`src/rtl/uart_gen2_pkg.sv`:
```
// Shared types and helpers for the UART transmit frame generator.
package uart_gen2_pkg;

  typedef enum logic [3:0] {
    ST_IDLE,
    ST_LOAD,
    ST_START,
    ST_DATA,
    ST_PARITY,
    ST_STOP1,
    ST_STOP2,
    ST_BREAK,
    ST_BRK_REC
  } tx_state_e;

  localparam logic [2:0] PAR_NONE  = 3'd0;
  localparam logic [2:0] PAR_ODD   = 3'd1;
  localparam logic [2:0] PAR_EVEN  = 3'd2;
  localparam logic [2:0] PAR_MARK  = 3'd3;
  localparam logic [2:0] PAR_SPACE = 3'd4;

  localparam logic [3:0] LEN_MIN = 4'd5;

  // Character length is held within [LEN_MIN, len_max].
  function automatic logic [3:0] clamp_len(input logic [3:0] len, input logic [3:0] len_max);
    logic [3:0] r;
    r = len;
    if (len < LEN_MIN)      r = LEN_MIN;
    else if (len > len_max) r = len_max;
    return r;
  endfunction

endpackage

```
`src/rtl/uart_tx_fifo.sv`:
```
// Synchronous character FIFO; a push and pop in the same clk succeed even when full.
module uart_tx_fifo #(
  parameter int WIDTH = 8,
  parameter int DEPTH = 16
) (
  input  logic                     clk,
  input  logic                     reset_n,
  input  logic                     push_i,
  input  logic [WIDTH-1:0]         wdata_i,
  input  logic                     pop_i,
  output logic [WIDTH-1:0]         rdata_o,
  output logic                     full_o,
  output logic                     empty_o,
  output logic [$clog2(DEPTH):0]   level_o,
  output logic                     overflow_o
);

  localparam int AW = $clog2(DEPTH);
  localparam logic [AW:0] LVL_FULL = (AW+1)'(DEPTH);

  logic [WIDTH-1:0] mem_q [DEPTH];
  logic [AW-1:0]    wr_ptr_q, rd_ptr_q;
  logic [AW:0]      level_q;
  logic             do_push, do_pop;

  assign empty_o    = (level_q == '0);
  assign full_o     = (level_q == LVL_FULL);
  assign do_pop     = pop_i && !empty_o;
  // The slot freed by a same-clk pop makes room for the push.
  assign do_push    = push_i && (!full_o || do_pop);
  assign overflow_o = push_i && !do_push;
  assign rdata_o    = mem_q[rd_ptr_q];
  assign level_o    = level_q;

  always_ff @(posedge clk or negedge reset_n) begin
    if (!reset_n) begin
      wr_ptr_q <= '0;
      rd_ptr_q <= '0;
      level_q  <= '0;
    end else begin
      if (do_push) wr_ptr_q <= wr_ptr_q + 1'b1;
      if (do_pop)  rd_ptr_q <= rd_ptr_q + 1'b1;
      level_q <= level_q + (AW+1)'(do_push) - (AW+1)'(do_pop);
    end
  end

  always_ff @(posedge clk) begin
    if (do_push) mem_q[wr_ptr_q] <= wdata_i;
  end

endmodule

```
`src/rtl/uart_tx_frame_gen.sv`:
```
// UART transmit engine: FIFO-fed frame FSM with run-time format and line break.
module uart_tx_frame_gen
  import uart_gen2_pkg::*;
#(
  parameter int DATA_MAX   = 8,
  parameter int FIFO_DEPTH = 16
) (
  input  logic                          clk,
  input  logic                          reset_n,
  input  logic                          baud_tick,
  input  logic                          wr_en,
  input  logic [DATA_MAX-1:0]           wr_data,
  input  logic [3:0]                    cfg_len,
  input  logic [2:0]                    cfg_par,
  input  logic                          cfg_stop2,
  input  logic                          brk,
  output logic                          tx,
  output logic                          busy,
  output logic                          done,
  output logic                          full,
  output logic                          empty,
  output logic [$clog2(FIFO_DEPTH):0]   level,
  output logic                          overflow
);

  localparam logic [3:0] LEN_MAX = 4'(DATA_MAX);

  tx_state_e           state_q, state_d;
  logic                tx_q, tx_d;
  logic [DATA_MAX-1:0] sh_q, sh_d;
  logic [3:0]          cnt_q, cnt_d;
  logic [3:0]          len_q, len_d;
  logic [2:0]          pmode_q, pmode_d;
  logic                stop2_q, stop2_d;
  logic                pacc_q, pacc_d;
  logic                pop;
  logic                frame_end;
  logic [DATA_MAX-1:0] fifo_rdata;

  uart_tx_fifo #(
    .WIDTH (DATA_MAX),
    .DEPTH (FIFO_DEPTH)
  ) u_fifo (
    .clk        (clk),
    .reset_n    (reset_n),
    .push_i     (wr_en),
    .wdata_i    (wr_data),
    .pop_i      (pop),
    .rdata_o    (fifo_rdata),
    .full_o     (full),
    .empty_o    (empty),
    .level_o    (level),
    .overflow_o (overflow)
  );

  assign frame_end = baud_tick &&
                     ((state_q == ST_STOP1 && !stop2_q) || state_q == ST_STOP2);

  always_ff @(posedge clk or negedge reset_n) begin
    if (!reset_n) begin
      state_q <= ST_IDLE;
      tx_q    <= 1'b1;
      sh_q    <= '0;
      cnt_q   <= '0;
      len_q   <= LEN_MIN;
      pmode_q <= PAR_NONE;
      stop2_q <= 1'b0;
      pacc_q  <= 1'b0;
    end else begin
      state_q <= state_d;
      tx_q    <= tx_d;
      sh_q    <= sh_d;
      cnt_q   <= cnt_d;
      len_q   <= len_d;
      pmode_q <= pmode_d;
      stop2_q <= stop2_d;
      pacc_q  <= pacc_d;
    end
  end

  always_comb begin
    state_d = state_q;
    tx_d    = tx_q;
    sh_d    = sh_q;
    cnt_d   = cnt_q;
    len_d   = len_q;
    pmode_d = pmode_q;
    stop2_d = stop2_q;
    pacc_d  = pacc_q;
    pop     = 1'b0;

    case (state_q)
      ST_IDLE: begin
        tx_d = 1'b1;
        if (brk) begin
          if (baud_tick) begin
            state_d = ST_BREAK;
            tx_d    = 1'b0;
          end
        end else if (!empty) begin
          pop     = 1'b1;
          state_d = ST_LOAD;
        end
      end
      ST_LOAD: if (baud_tick) begin
        tx_d    = 1'b0;
        state_d = ST_START;
      end
      // Shift register is consumed LSB first; sh_q[0] is always the next bit.
      ST_START: if (baud_tick) begin
        tx_d    = sh_q[0];
        pacc_d  = sh_q[0];
        sh_d    = sh_q >> 1;
        cnt_d   = 4'd1;
        state_d = ST_DATA;
      end
      ST_DATA: if (baud_tick) begin
        if (cnt_q < len_q) begin
          tx_d   = sh_q[0];
          pacc_d = pacc_q ^ sh_q[0];
          sh_d   = sh_q >> 1;
          cnt_d  = cnt_q + 4'd1;
        end else if (pmode_q != PAR_NONE) begin
          state_d = ST_PARITY;
          case (pmode_q)
            PAR_ODD:  tx_d = ~pacc_q;
            PAR_EVEN: tx_d = pacc_q;
            PAR_MARK: tx_d = 1'b1;
            default:  tx_d = 1'b0;
          endcase
        end else begin
          state_d = ST_STOP1;
          tx_d    = 1'b1;
        end
      end
      ST_PARITY: if (baud_tick) begin
        tx_d    = 1'b1;
        state_d = ST_STOP1;
      end
      ST_STOP1: if (baud_tick && stop2_q) state_d = ST_STOP2;
      ST_STOP2: ;
      ST_BREAK: begin
        tx_d = 1'b0;
        if (baud_tick && !brk) begin
          tx_d    = 1'b1;
          state_d = ST_BRK_REC;
        end
      end
      ST_BRK_REC: if (baud_tick) state_d = ST_IDLE;
      default: begin
        state_d = ST_IDLE;
        tx_d    = 1'b1;
      end
    endcase

    // Last stop bit ends: break wins, then a queued char starts with no idle gap.
    if (frame_end) begin
      if (brk) begin
        state_d = ST_BREAK;
        tx_d    = 1'b0;
      end else if (!empty) begin
        pop     = 1'b1;
        state_d = ST_START;
        tx_d    = 1'b0;
      end else begin
        state_d = ST_IDLE;
        tx_d    = 1'b1;
      end
    end

    if (pop) begin
      sh_d    = fifo_rdata;
      len_d   = clamp_len(cfg_len, LEN_MAX);
      pmode_d = (cfg_par > PAR_SPACE) ? PAR_NONE : cfg_par;
      stop2_d = cfg_stop2;
    end
  end

  always_comb begin
    tx   = tx_q;
    busy = (state_q != ST_IDLE);
    done = frame_end;
  end

endmodule

```
`config.mk`:
```
export PLATFORM = asap7
export DESIGN_NAME = uart_tx_frame_gen
export DESIGN_NICKNAME = d
export VERILOG_FILES = /design/src/rtl/uart_gen2_pkg.sv /design/src/rtl/uart_tx_fifo.sv /design/src/rtl/uart_tx_frame_gen.sv
export SDC_FILE = /design/constraint.sdc
export NUM_CORES = 1
export LEC_CHECK = 0
export ABC_AREA = 1
export BUFFER_PORTS_ARGS = -buffer_cell BUFx4_ASAP7_75t_R
export CORE_MARGIN = 1.5
export CORE_UTILIZATION = 40
export CORNER = BC
export DETAILED_ROUTE_END_ITERATION = 10
export SKIP_LAST_GASP = 1
export SYNTH_ARGS = -nofsm -noshare
export SYNTH_HDL_FRONTEND = slang
export SYNTH_SLANG_ARGS = --single-unit
```
`constraint.sdc`:
```
# times in ps, capacitances in fF
create_clock -name clk -period 310 [get_ports clk]
set_clock_uncertainty 10 [all_clocks]
set_input_delay 31 -clock clk [delete_from_list [all_inputs] [get_ports clk]]
set_output_delay 31 -clock clk [all_outputs]
set_load 10 [all_outputs]
```
==> Flow_metrics.wiki, run 1 <==
{| class="wikitable"
! Metric !! Value
|-
| Worst hold path endpoint || u_fifo.level_o[1]
|-
| Number of detailed-route iterations in the first pass || 4
|-
| Placeable core region || 352 sq um
|-
| Number of max-capacitance violations reported || 0
|-
| Net Sw Power || 2390 uW
|-
| Post-layout nets || 1,235
|-
| Via/cell ratio || 7.02
|-
| Kind of cell adding the most delay to the critical path || simple AND/OR/NAND/NOR gates
|-
| Count of buffering cells on the critical path with inverters included || 2
|-
| CP Capture Type || register
|-
| Pwr Total || 5490 uW
|-
| Distinct cell type count after synthesis || 40
|-
| Count of port buffers added during placement || 31
|-
| Number of failing hold endpoints at the final stage || 0
|-
| Reg power frac || 0.311
|-
| Largest driver fanout on the critical path || 24
|-
| # DRC || 0
|-
| Measured slew at the worst slew-check pin || 152 ps
|-
| Detailed-placement wirelength estimate || between 1500 and 2000 um
|-
| Last weighted congestion value of the routability-driven placer || between 0.5 and 0.6
|-
| Post-detailed-route wirelength per cell || 2.27 um
|-
| Most frequent cells in the layout || INVx1_ASAP7_75t_R, DFFHQNx1_ASAP7_75t_R, OAI21x1_ASAP7_75t_R
|-
| Width of the die || 21.9 um
|-
| Worst setup SP type || register
|-
| Achievable clock frequency || 3340 MHz
|-
| Clock tree buffer depth || 2
|-
| Detailed Route WL || 3100 um
|-
| Remaining global-route overflow || 0
|-
| CTS sink count || ~170
|-
| Proportion of power drawn by the clock network || 0.145
|-
| Die Area || roughly 480 sq um
|-
| Final slew viol count || 0
|-
| Tightest Hold Check Type || in -> reg
|-
| Static leakage power || 0.0855 uW
|-
| Post-synthesis instance area || 143 sq um
|-
| Starting density of the core || 0.407
|-
| Data arrival at the endpoint of the critical path || 343 ps
|-
| Synthesis-to-finish area growth || 11.1%
|-
| Detail Route Antenna Nets || 0
|-
| First-pass GRT wire length || 4740 um
|-
| Crit path required time || 353 ps
|-
| Clk slew on worst S/H paths || 13 ps
|-
| Crit path max-delay cell type || DFFASRHQNx1_ASAP7_75t_R
|-
| Fraction of final layout cells sized beyond drive strength 1 || 0.216
|-
| Critical hold path startpoint || wr_en
|-
| Pre-CTS worst setup slack || approximately 15 ps
|-
| Setup Total Neg Slack || 0 ps
|-
| Fillers || 1,783
|-
| Crit Path Class || reg -> reg
|-
| Worst skew pair latency || 64 ps
|-
| Register bit count reported by yosys || 167
|-
| Most common cell after layout, fill and taps aside || INVx1_ASAP7_75t_R
|-
| Synthesized instance count || 1,105
|-
| Crit Reg-Reg Endpoint || u_fifo.mem_q[12][5]
|-
| Cts bufs inserted || 17
|-
| IO Pins || 32
|-
| Number of antenna repair diodes || 0
|-
| Final setup violating endpoints || 0
|-
| Minimum clock period || between 200 and 300 ps
|-
| Overall global routing resource usage || 0.0785
|-
| IR drop worst, VDD || about 9.0 mV
|-
| Clock root buffer master || BUFx4_ASAP7_75t_R
|-
| Clock tree from TritonCTS || built
|-
| Final cycle utilization of the critical path || 0.967
|-
| Worst hold stages || 5
|-
| Number of cells traversed by the worst register-to-register path || 11
|-
| Initial drt markers || 149
|-
| Row Count || a little under 70
|-
| Cell Int Power || a little over 3000 uW
|-
| Combinational cell fraction of total power || 0.545
|-
| Register-to-register setup slack || just over 10 ps
|-
| Delay of the slowest cell on the worst path || 55 ps
|-
| Vias post-DR || 9,572
|-
| Startpoint of the worst-slack reg-to-reg timing path || state_q[2]
|-
| Cell Chain, Critical Path || INVx2 -> NAND2x1 -> NOR2x1 -> NAND2x1 -> OAI21x1 -> NAND2x2 -> AOI21x1 -> NAND3x2 -> BUFx6f -> NOR3x1 -> NOR2x2
|-
| Dominant cell type by count on the critical path || NAND2x1_ASAP7_75t_R
|-
| Post-synthesis sequential area ratio || 0.363
|-
| Maximum number of pins on one net before global-route repair || 40
|-
| Switching share of power || 0.435
|-
| Height of the die || 21.9 um
|-
| Htree depth || 4
|-
| Setup WS post-layout || slightly above 10 ps
|-
| Status || finished, final reports clean
|-
| Power density over the cells || ~34,000 nW/um^2
|-
| Avg Cell Area, Syn || 0.130 sq um
|-
| Worst rel slew slack || 0.526
|-
| RSZ-0062 raised after global routing || no
|-
| Number of global-route vias before repair || around 8,400
|-
| Count of warnings emitted by yosys || 1
|}
## per-stage QoR
stage | util | hold WS, ps | instances | cell area, sq um
floorplan | - | -4.79 | 1143 | 145
global placement | 0.426 | 27.8 | 1287 | 150
detailed placement | 0.426 | 28.0 | 1287 | 150
CTS | 0.451 | 0.635 | 1357 | 159
global route | 0.453 | 1.27 | 1363 | 159
finish | 0.453 | 2.56 | 1363 | 159
## synth_stat cells
library cell / instances / share of area
AO22x1_ASAP7_75t_R: 14 / 0.013
AO21x1_ASAP7_75t_R: 44 / 0.027
AOI221x1_ASAP7_75t_R: 5 / 0.0071
NOR3x1_ASAP7_75t_R: 56 / 0.063
BUFx3_ASAP7_75t_R: 3 / 0.0018
NAND2x1_ASAP7_75t_R: 111 / 0.068
OA21x2_ASAP7_75t_R: 60 / 0.043
TIEHIx1_ASAP7_75t_R: 1 / 0.00030
AOI211x1_ASAP7_75t_R: 1 / 0.0012
XNOR2x2_ASAP7_75t_R: 1 / 0.0011
AND3x1_ASAP7_75t_R: 16 / 0.0098
BUFx6f_ASAP7_75t_R: 4 / 0.0041
DFFASRHQNx1_ASAP7_75t_R: 39 / 0.10
BUFx2_ASAP7_75t_R: 45 / 0.023
NOR2x2_ASAP7_75t_R: 24 / 0.024
OAI21x1_ASAP7_75t_R: 113 / 0.092
INVx1_ASAP7_75t_R: 193 / 0.059
NAND3x1_ASAP7_75t_R: 19 / 0.021
INVx4_ASAP7_75t_R: 1 / 0.00061
DFFHQNx1_ASAP7_75t_R: 128 / 0.26
NOR2x1_ASAP7_75t_R: 81 / 0.049
BUFx4_ASAP7_75t_R: 2 / 0.0014
INVx2_ASAP7_75t_R: 3 / 0.0012
OA211x2_ASAP7_75t_R: 1 / 0.00081
NAND3x2_ASAP7_75t_R: 2 / 0.0041
BUFx12f_ASAP7_75t_R: 5 / 0.0091
BUFx4f_ASAP7_75t_R: 3 / 0.0024
XOR2x2_ASAP7_75t_R: 11 / 0.012
AND2x2_ASAP7_75t_R: 7 / 0.0043
AND4x1_ASAP7_75t_R: 7 / 0.0050
AO32x1_ASAP7_75t_R: 1 / 0.00081
AOI21x1_ASAP7_75t_R: 80 / 0.065
FAx1_ASAP7_75t_R: 1 / 0.0014
OR4x1_ASAP7_75t_R: 3 / 0.0021
OR2x2_ASAP7_75t_R: 2 / 0.0012
NAND2x2_ASAP7_75t_R: 7 / 0.0071
OAI22x1_ASAP7_75t_R: 1 / 0.0010
AND5x1_ASAP7_75t_R: 1 / 0.00081
AO221x1_ASAP7_75t_R: 7 / 0.0071
AOI22x1_ASAP7_75t_R: 2 / 0.0020
## worst max path at each step
stage | start | depth (start not counted) | slack, ps | endpoint
floorplan | state_q[0] | 12 | 7 | u_fifo.level_o[4]
global placement | state_q[0] | 13 | 17 | u_fifo.mem_q[2][3]
detailed placement | state_q[0] | 13 | 15 | u_fifo.mem_q[2][3]
CTS | state_q[0] | 8 | 6 | overflow
global route | state_q[3] | 8 | 2 | overflow
finish | state_q[2] | 11 | 10 | u_fifo.mem_q[12][5]
## sequential cells by signal, summed over array words and instances, names as in the netlist
register	count
state_q	4
len_q	4
pmode_q	3
cnt_q	4
stop2_q	1
u_fifo.wr_ptr_q	4
pacc_q	1
u_fifo.mem_q	128
u_fifo.rd_ptr_q	4
tx	1
sh_q	8
u_fifo.level_o	5
## cell families after synthesis
group	count (synthesis)	synth area share
AOI/OAI and AO/OA	329	0.259
buffers and inverters	259	0.102
xor gates and xnor gates	12	0.0134
adders and majority gates	1	0.00142
DFF	167	0.363
and+or+nand+nor	336	0.260
other	1	0.000305
## what timing repair did
action,4_1_cts,5_1_grt
setup buffers,0,6
setup endpoints to repair,0,20
endpoints found under the hold margin,106,0
hold buffers,39,0
resized for setup,0,0
## cell type report
class / instances / area (sq um) / area share
multi-input combinational: 678 / 76.6 / 0.481
sequential: 167 / 52.1 / 0.327
timing repair buffer: 113 / 10.4 / 0.0650
inverter: 197 / 8.70 / 0.0546
clock buffer: 24 / 4.93 / 0.0309
tap: 138 / 4.02 / 0.0253
tie: 39 / 1.71 / 0.0107
clock inverter: 7 / 0.860 / 0.00540
## power by group through the flow
stage | logic [uW] | clock network, uW | registers, uW
CTS | 2970 | 803 | 1720
global placement | 2920 | 0 | 1740
global route | 3120 | 828 | 1720
finish | 2990 | 795 | 1700
floorplan | 2630 | 0 | 1720
detailed placement | 2930 | 0 | 1740
## worst register-to-register path: stages (launching register included)
cell,delay (ps)
DFFASRHQNx1_ASAP7_75t_R,55
INVx2_ASAP7_75t_R,16
NAND2x1_ASAP7_75t_R,15
NOR2x1_ASAP7_75t_R,16
NAND2x1_ASAP7_75t_R,16
OAI21x1_ASAP7_75t_R,17
NAND2x2_ASAP7_75t_R,15
AOI21x1_ASAP7_75t_R,29
NAND3x2_ASAP7_75t_R,22
BUFx6f_ASAP7_75t_R,26
NOR3x1_ASAP7_75t_R,44
NOR2x2_ASAP7_75t_R,9
## layer usage
layer / wire (um) / track usage / part of all wire
M6: 0 / 0 / 0
M5: 43 / 0.0137 / 0.014
M2: 1330 / 0.198 / 0.43
M4: 220 / 0.0142 / 0.071
M3: 1500 / 0.155 / 0.48
M7: 0 / 0 / 0
Power figures use the tool's default switching activity.
==> inputs of run 2 (changes only) <==
--- a/config.mk
+++ b/config.mk
@@ -7,6 +7,7 @@
 export LEC_CHECK = 0
 export ABC_AREA = 1
 export BUFFER_PORTS_ARGS = -buffer_cell BUFx4_ASAP7_75t_R
+export CORE_ASPECT_RATIO = 0.9
 export CORE_MARGIN = 1.5
 export CORE_UTILIZATION = 40
 export CORNER = BC
==> Flow_metrics.wiki, run 2 (synthesis results as in run 1) <==
{| class="wikitable"
! Metric !! Value
|-
| Largest driver fanout on the critical path || 16
|-
| Power density over the cells || approximately 34,000 nW/um^2
|-
| Worst setup SP type || register
|-
| Detailed Route WL || 2890 um
|-
| Placed cell count || 1,282
|-
| Crit path max-delay cell type || DFFASRHQNx1_ASAP7_75t_R
|-
| Data arrival at the endpoint of the critical path || between 300 and 400 ps
|-
| Fraction of final layout cells sized beyond drive strength 1 || 0.216
|-
| Fin Hold WS || just over 0.9 ps
|-
| Most frequent cells in the layout || INVx1_ASAP7_75t_R, DFFHQNx1_ASAP7_75t_R, OAI21x1_ASAP7_75t_R
|-
| IO Pins || 32
|-
| Status || finished, final reports clean
|-
| Clock tree from TritonCTS || built
|-
| Final setup violating endpoints || 0
|-
| Worst rel slew slack || 0.498
|-
| Number of global-route vias before repair || 8,474
|-
| CP Capture Type || register
|-
| Number of failing hold endpoints at the final stage || 0
|-
| Crit Path Class || reg -> reg
|-
| Register-to-register setup slack || roughly 11 ps
|-
| Die Area || 481 sq um
|-
| Row Count || 66
|-
| Startpoint of the worst-slack reg-to-reg timing path || state_q[1]
|-
| Starting density of the core || 0.404
|-
| Overall global routing resource usage || 0.0745
|-
| Tightest Hold Check Type || in -> async
|-
| Switching share of power || 0.438
|-
| Post-layout nets || 1,235
|-
| Number of detailed-route iterations in the first pass || 4
|-
| Post-detailed-route wirelength per cell || 2.13 um
|-
| Launching element of the worst setup path || state_q[1]
|-
| Crit Reg-Reg Endpoint || u_fifo.mem_q[3][0]
|-
| Dominant cell type by count on the critical path || NAND2x1_ASAP7_75t_R
|-
| Final Util || 0.452
|-
| Cell Chain, Critical Path || NOR2x2 -> INVx1 -> NAND2x1 -> NOR2x1 -> AOI21x1 -> OAI21x1 -> NAND2x2 -> BUFx3 -> NOR2x2 -> NAND2x1 -> BUFx3 -> NAND2x1 -> OAI21x1
|-
| Width of the die || between 20 and 25 um
|-
| Synthesis-to-finish area growth || 11.9%
|-
| Setup crit end || u_fifo.mem_q[3][0]
|-
| Combinational cell fraction of total power || 0.538
|-
| Vias post-DR || about 9,500
|-
| Static leakage power || 0.0852 uW
|-
| Final slew viol count || 0
|-
| Crit path required time || 351 ps
|-
| Fillers || 1,777
|-
| Clock tree buffer depth || 2
|-
| Worst skew pair latency || 66 ps
|-
| # DRC || 0
|-
| Count of port buffers added during placement || 31
|-
| Height of the die || 21.0 um
|-
| Htree depth || 4
|-
| Number of cells traversed by the worst register-to-register path || 13
|-
| Number of antenna repair diodes || 0
|-
| Pre-CTS worst setup slack || 14.1 ps
|-
| Placeable core region || 355 sq um
|-
| Flip-flop count of the largest register after layout || 128
|-
| Remaining global-route overflow || 0
|-
| Measured slew at the worst slew-check pin || 161 ps
|-
| Last weighted congestion value of the routability-driven placer || 0.558
|-
| IR drop worst, VDD || 8.45 mV
|-
| Achievable clock frequency || about 3300 MHz
|-
| Final cycle utilization of the critical path || 0.965
|-
| Delay of the slowest cell on the worst path || between 60 and 70 ps
|-
| Minimum clock period || 299 ps
|-
| Setup Total Neg Slack || 0 ps
|-
| Clk slew on worst S/H paths || 14 ps
|-
| Most common cell after layout, fill and taps aside || INVx1_ASAP7_75t_R
|-
| Clock root buffer master || BUFx4_ASAP7_75t_R
|-
| Via/cell ratio || about 7.0
|-
| Largest Register || u_fifo.mem_q
|-
| RSZ-0062 raised after global routing || no
|-
| First-pass GRT wire length || around 4600 um
|-
| Proportion of power drawn by the clock network || 0.150
|-
| Cell Int Power || ~3100 uW
|-
| CTS sink count || 167
|-
| Number of max-capacitance violations reported || 0
|-
| Reg power frac || 0.312
|-
| Setup WS post-layout || 10.9 ps
|-
| Net Sw Power || roughly 2400 uW
|-
| Cts bufs inserted || 17
|-
| Non-Filler Instances || 1,358
|-
| Maximum number of pins on one net before global-route repair || 40
|-
| Initial drt markers || roughly 140
|-
| Detailed-placement wirelength estimate || 1940 um
|-
| Detail Route Antenna Nets || 0
|}
run 2: cell count changes in the layout (fill, tap and decap cells not counted), sizes merged:
cell and delta:
INV -1, BUF -4, CKINVDC +6
run 2: worst min path at each step:
stage	endpoint	slack, ps	start
floorplan	len_q[0]	-5	reset_n
global placement	sh_q[7]	28	sh_q[7]
detailed placement	sh_q[7]	28	sh_q[7]
CTS	pmode_q[1]	2	cfg_par[2]
global route	pmode_q[0]	3	cfg_par[2]
finish	len_q[1]	0.9	reset_n
run 2: stage by stage:
stage	power [uW]	cell area, sq um
6_report	5500	160
2_1_floorplan	4340	145
3_3_place_gp	4660	150
3_5_place_dp	4660	150
5_1_grt	5700	160
4_1_cts	5500	160
run 2: power groups by stage:
stage | Combinational [uW] | Clock (uW) | Sequential, uW
floorplan | 2630 | 0 | 1720
global placement | 2910 | 0 | 1750
detailed placement | 2920 | 0 | 1750
CTS | 2940 | 836 | 1720
global route | 3100 | 862 | 1740
finish | 2960 | 826 | 1720
run 2: final cells by class:
cell class	instances	area, sq um	share of cell area
repair buffers	113	10.2	0.0634
multi-input cells	678	76.6	0.478
clock inverters	12	2.80	0.0174
tie cells	39	1.71	0.0106
flip-flops and latches	167	52.1	0.325
well taps	132	3.85	0.0240
clock buffers	20	4.48	0.0279
inverters	197	8.70	0.0542
run 2: worst max-delay path: cells and delay by family, from the launching register on:
family,cells,cell delay (ps)
DFF,1,64
buffers and inverters,3,63
AOI/OAI and AO/OA,3,38
and+or+nand+nor,7,96
run 2: repair_timing:
action                     in CTS  in global routing
hold endpoints to repair      107                  0
gates resized for setup         0                  0
hold buffers                   39                  0
setup endpoints to repair       0                 31
setup buffers                   0                  5
run 2: metal layers:
| layer | vias up | global-route usage | wire length [um] |
|---|---|---|---|
| M2 | 5389 | 0.186 | 1290 |
| M7 | - | 0 | 0 |
| M3 | 332 | 0.145 | 1400 |
| M5 | 0 | 0.0129 | 37 |
| M6 | 0 | 0 | 0 |
| M1 | 3729 | - | - |
| M4 | 39 | 0.0178 | 160 |
==> inputs of run 3 (changes only) <==
--- a/config.mk
+++ b/config.mk
@@ -12,6 +12,7 @@
 export CORE_UTILIZATION = 40
 export CORNER = BC
 export DETAILED_ROUTE_END_ITERATION = 10
+export MAX_ROUTING_LAYER = M5
 export SKIP_LAST_GASP = 1
 export SYNTH_ARGS = -nofsm -noshare
 export SYNTH_HDL_FRONTEND = slang
==> Flow_metrics.wiki, run 3 (synthesis results as in run 1) <==
{| class="wikitable"
! Metric !! Value
|-
| Status || finished, final reports clean
|-
| Cell area after layout || 160 sq um
|-
| Height of the die || 21.0 um
|-
| Width of the die || 23.0 um
|-
| Count of port buffers added during placement || 31
|-
| Largest Register || u_fifo.mem_q
|-
| Clk slew on worst S/H paths || 13 ps
|-
| Via/cell ratio || slightly below 7
|-
| Placeable core region || 355 sq um
|-
| Cell Chain, Critical Path || INVx2 -> NOR2x1 -> AOI21x1 -> INVx1 -> AOI21x1 -> OAI21x1 -> NAND2x2 -> BUFx3 -> NOR2x2 -> NAND2x1 -> BUFx3 -> NAND2x1 -> OAI21x1
|-
| IR drop worst, VDD || a little over 8 mV
|-
| Post-detailed-route wirelength per cell || 2.13 um
|-
| Clock tree from TritonCTS || built
|-
| Vias post-DR || 9,314
|-
| Minimum clock period || roughly 300 ps
|-
| Tightest Hold Check Type || in -> reg
|-
| Synthesis-to-finish area growth || 11.4%
|-
| Number of failing hold endpoints at the final stage || 0
|-
| Fin Hold WS || 4.06 ps
|-
| Largest driver fanout on the critical path || 16
|-
| Final cycle utilization of the critical path || 0.952
|-
| Fraction of final layout cells sized beyond drive strength 1 || 0.216
|-
| Data arrival at the endpoint of the critical path || roughly 340 ps
|-
| Post-layout nets || 1,235
|-
| Die Area || 481 sq um
|-
| IO Pins || 32
|-
| Worst skew pair latency || around 66 ps
|-
| Kind of cell adding the most delay to the critical path || buffers and inverters
|-
| Fillers || between 1,500 and 2,000
|-
| M2 Routed Length || 1290 um
|-
| Measured slew at the worst slew-check pin || 139 ps
|-
| Highest routing layer actually used || M5
|-
| Most common cell after layout, fill and taps aside || INVx1_ASAP7_75t_R
|-
| Final setup violating endpoints || 0
|-
| CTS sink count || between 150 and 200
|-
| Overall global routing resource usage || 0.0964
|-
| Delay of the slowest cell on the worst path || 53 ps
|-
| Pre-CTS worst setup slack || 13.9 ps
|-
| Starting density of the core || 0.404
|-
| Power density over the cells || 34,100 nW/um^2
|-
| Flip-flop count of the largest register after layout || 128
|-
| First-pass GRT wire length || between 4000 and 5000 um
|-
| Non-Filler Instances || 1,358
|-
| Htree depth || 4
|-
| Number of max-capacitance violations reported || 0
|-
| Clock root buffer master || BUFx4_ASAP7_75t_R
|-
| CP Capture Type || register
|-
| Length of routed M3 wiring || 1400 um
|-
| Number of global-route vias before repair || ~8,400
|-
| Number of detailed-route iterations in the first pass || 3
|-
| Setup WS post-layout || 14.8 ps
|-
| Cts bufs inserted || 17
|-
| Instance area after placement || 150 sq um
|-
| Detailed-placement wirelength estimate || roughly 1900 um
|-
| Final slew viol count || 0
|-
| Count of buffering cells on the critical path with inverters included || 4
|-
| # DRC || 0
|-
| Detailed Route WL || 2890 um
|-
| WL M4 || 162 um
|-
| Number of antenna repair diodes || 0
|-
| Crit Path Class || reg -> reg
|-
| Clock tree buffer depth || 2
|-
| Most frequent cells in the layout || INVx1_ASAP7_75t_R, DFFHQNx1_ASAP7_75t_R, OAI21x1_ASAP7_75t_R
|-
| Worst rel slew slack || 0.566
|-
| Crit path required time || 350 ps
|-
| Setup Total Neg Slack || 0 ps
|-
| Initial drt markers || 122
|-
| Crit path max-delay cell type || DFFASRHQNx1_ASAP7_75t_R
|-
| Maximum number of pins on one net before global-route repair || 40
|-
| Row Count || 66
|-
| Worst setup SP type || register
|-
| Detail Route Antenna Nets || 0
|-
| Static leakage power || 0.0849 uW
|-
| Remaining global-route overflow || 0
|-
| Placed cell count || 1,280
|-
| Achievable clock frequency || 3390 MHz
|-
| Last weighted congestion value of the routability-driven placer || about 0.61
|-
| RSZ-0062 raised after global routing || no
|}
-- run 3: metal layers --
| layer | GRT usage | vias to the layer above |
|---|---|---|
| M4 | 0.0196 | 44 |
| M1 | - | 3730 |
| M3 | 0.146 | 301 |
| M5 | 0.0112 | 0 |
| M6 | - | 0 |
| M2 | 0.182 | 5239 |
| M7 | - | - |
-- run 3: through the flow --
step | power (uW) | utilization
final | 5460 | 0.450
after global routing | 5650 | 0.450
after CTS | 5450 | 0.448
after detailed placement | 4660 | 0.422
after global placement | 4650 | 0.422
after floorplan | 4340 | -
-- run 3: what timing repair did --
action                                  4_1_cts  5_1_grt
hold buffers                                 39        0
resized for setup                             0        0
endpoints found under the setup margin        0       38
setup buffers                                 0        7
hold endpoints to repair                    107        0
-- run 3: area by class of cell --
| type | instances | area, sq um | share of cell area |
|---|---|---|---|
| clock buffers | 21 | 4.23 | 0.0265 |
| clock inverters | 11 | 2.26 | 0.0141 |
| inverters | 197 | 8.70 | 0.0545 |
| multi-input cells | 678 | 76.6 | 0.480 |
| flip-flops and latches | 167 | 52.1 | 0.326 |
| well taps | 132 | 3.85 | 0.0241 |
| tie cells | 39 | 1.71 | 0.0107 |
| repair buffers | 113 | 10.3 | 0.0644 |
-- run 3: power breakdown --
group	switching, uW	leakage (uW)	internal, uW	total [uW]
Sequential	199	0.0240	1510	1710
Clock	368	0.00504	413	781
Combinational	1830	0.0558	1140	2970
Total	2400	0.0849	3060	5460
-- run 3: path summary, 6_finish.rpt --
path	from	endpoint	slack (ps)	cells past startpoint
max	state_q[3]	u_fifo.mem_q[5][2]	15	13
min	cfg_par[2]	pmode_q[1]	4	5
max reg2reg	state_q[3]	u_fifo.mem_q[5][2]	15	13
min reg2reg	sh_q[7]	sh_q[7]	29	1
max in group asynchronous	reset_n	tx	225	3
min in group asynchronous	reset_n	cnt_q[3]	4	3
-- run 3: worst min-delay path: stages --
cell and delay, ps:
BUFx2_ASAP7_75t_R 10, BUFx4_ASAP7_75t_R 16, INVx1_ASAP7_75t_R 7, AND3x1_ASAP7_75t_R 13
AO21x1_ASAP7_75t_R 13
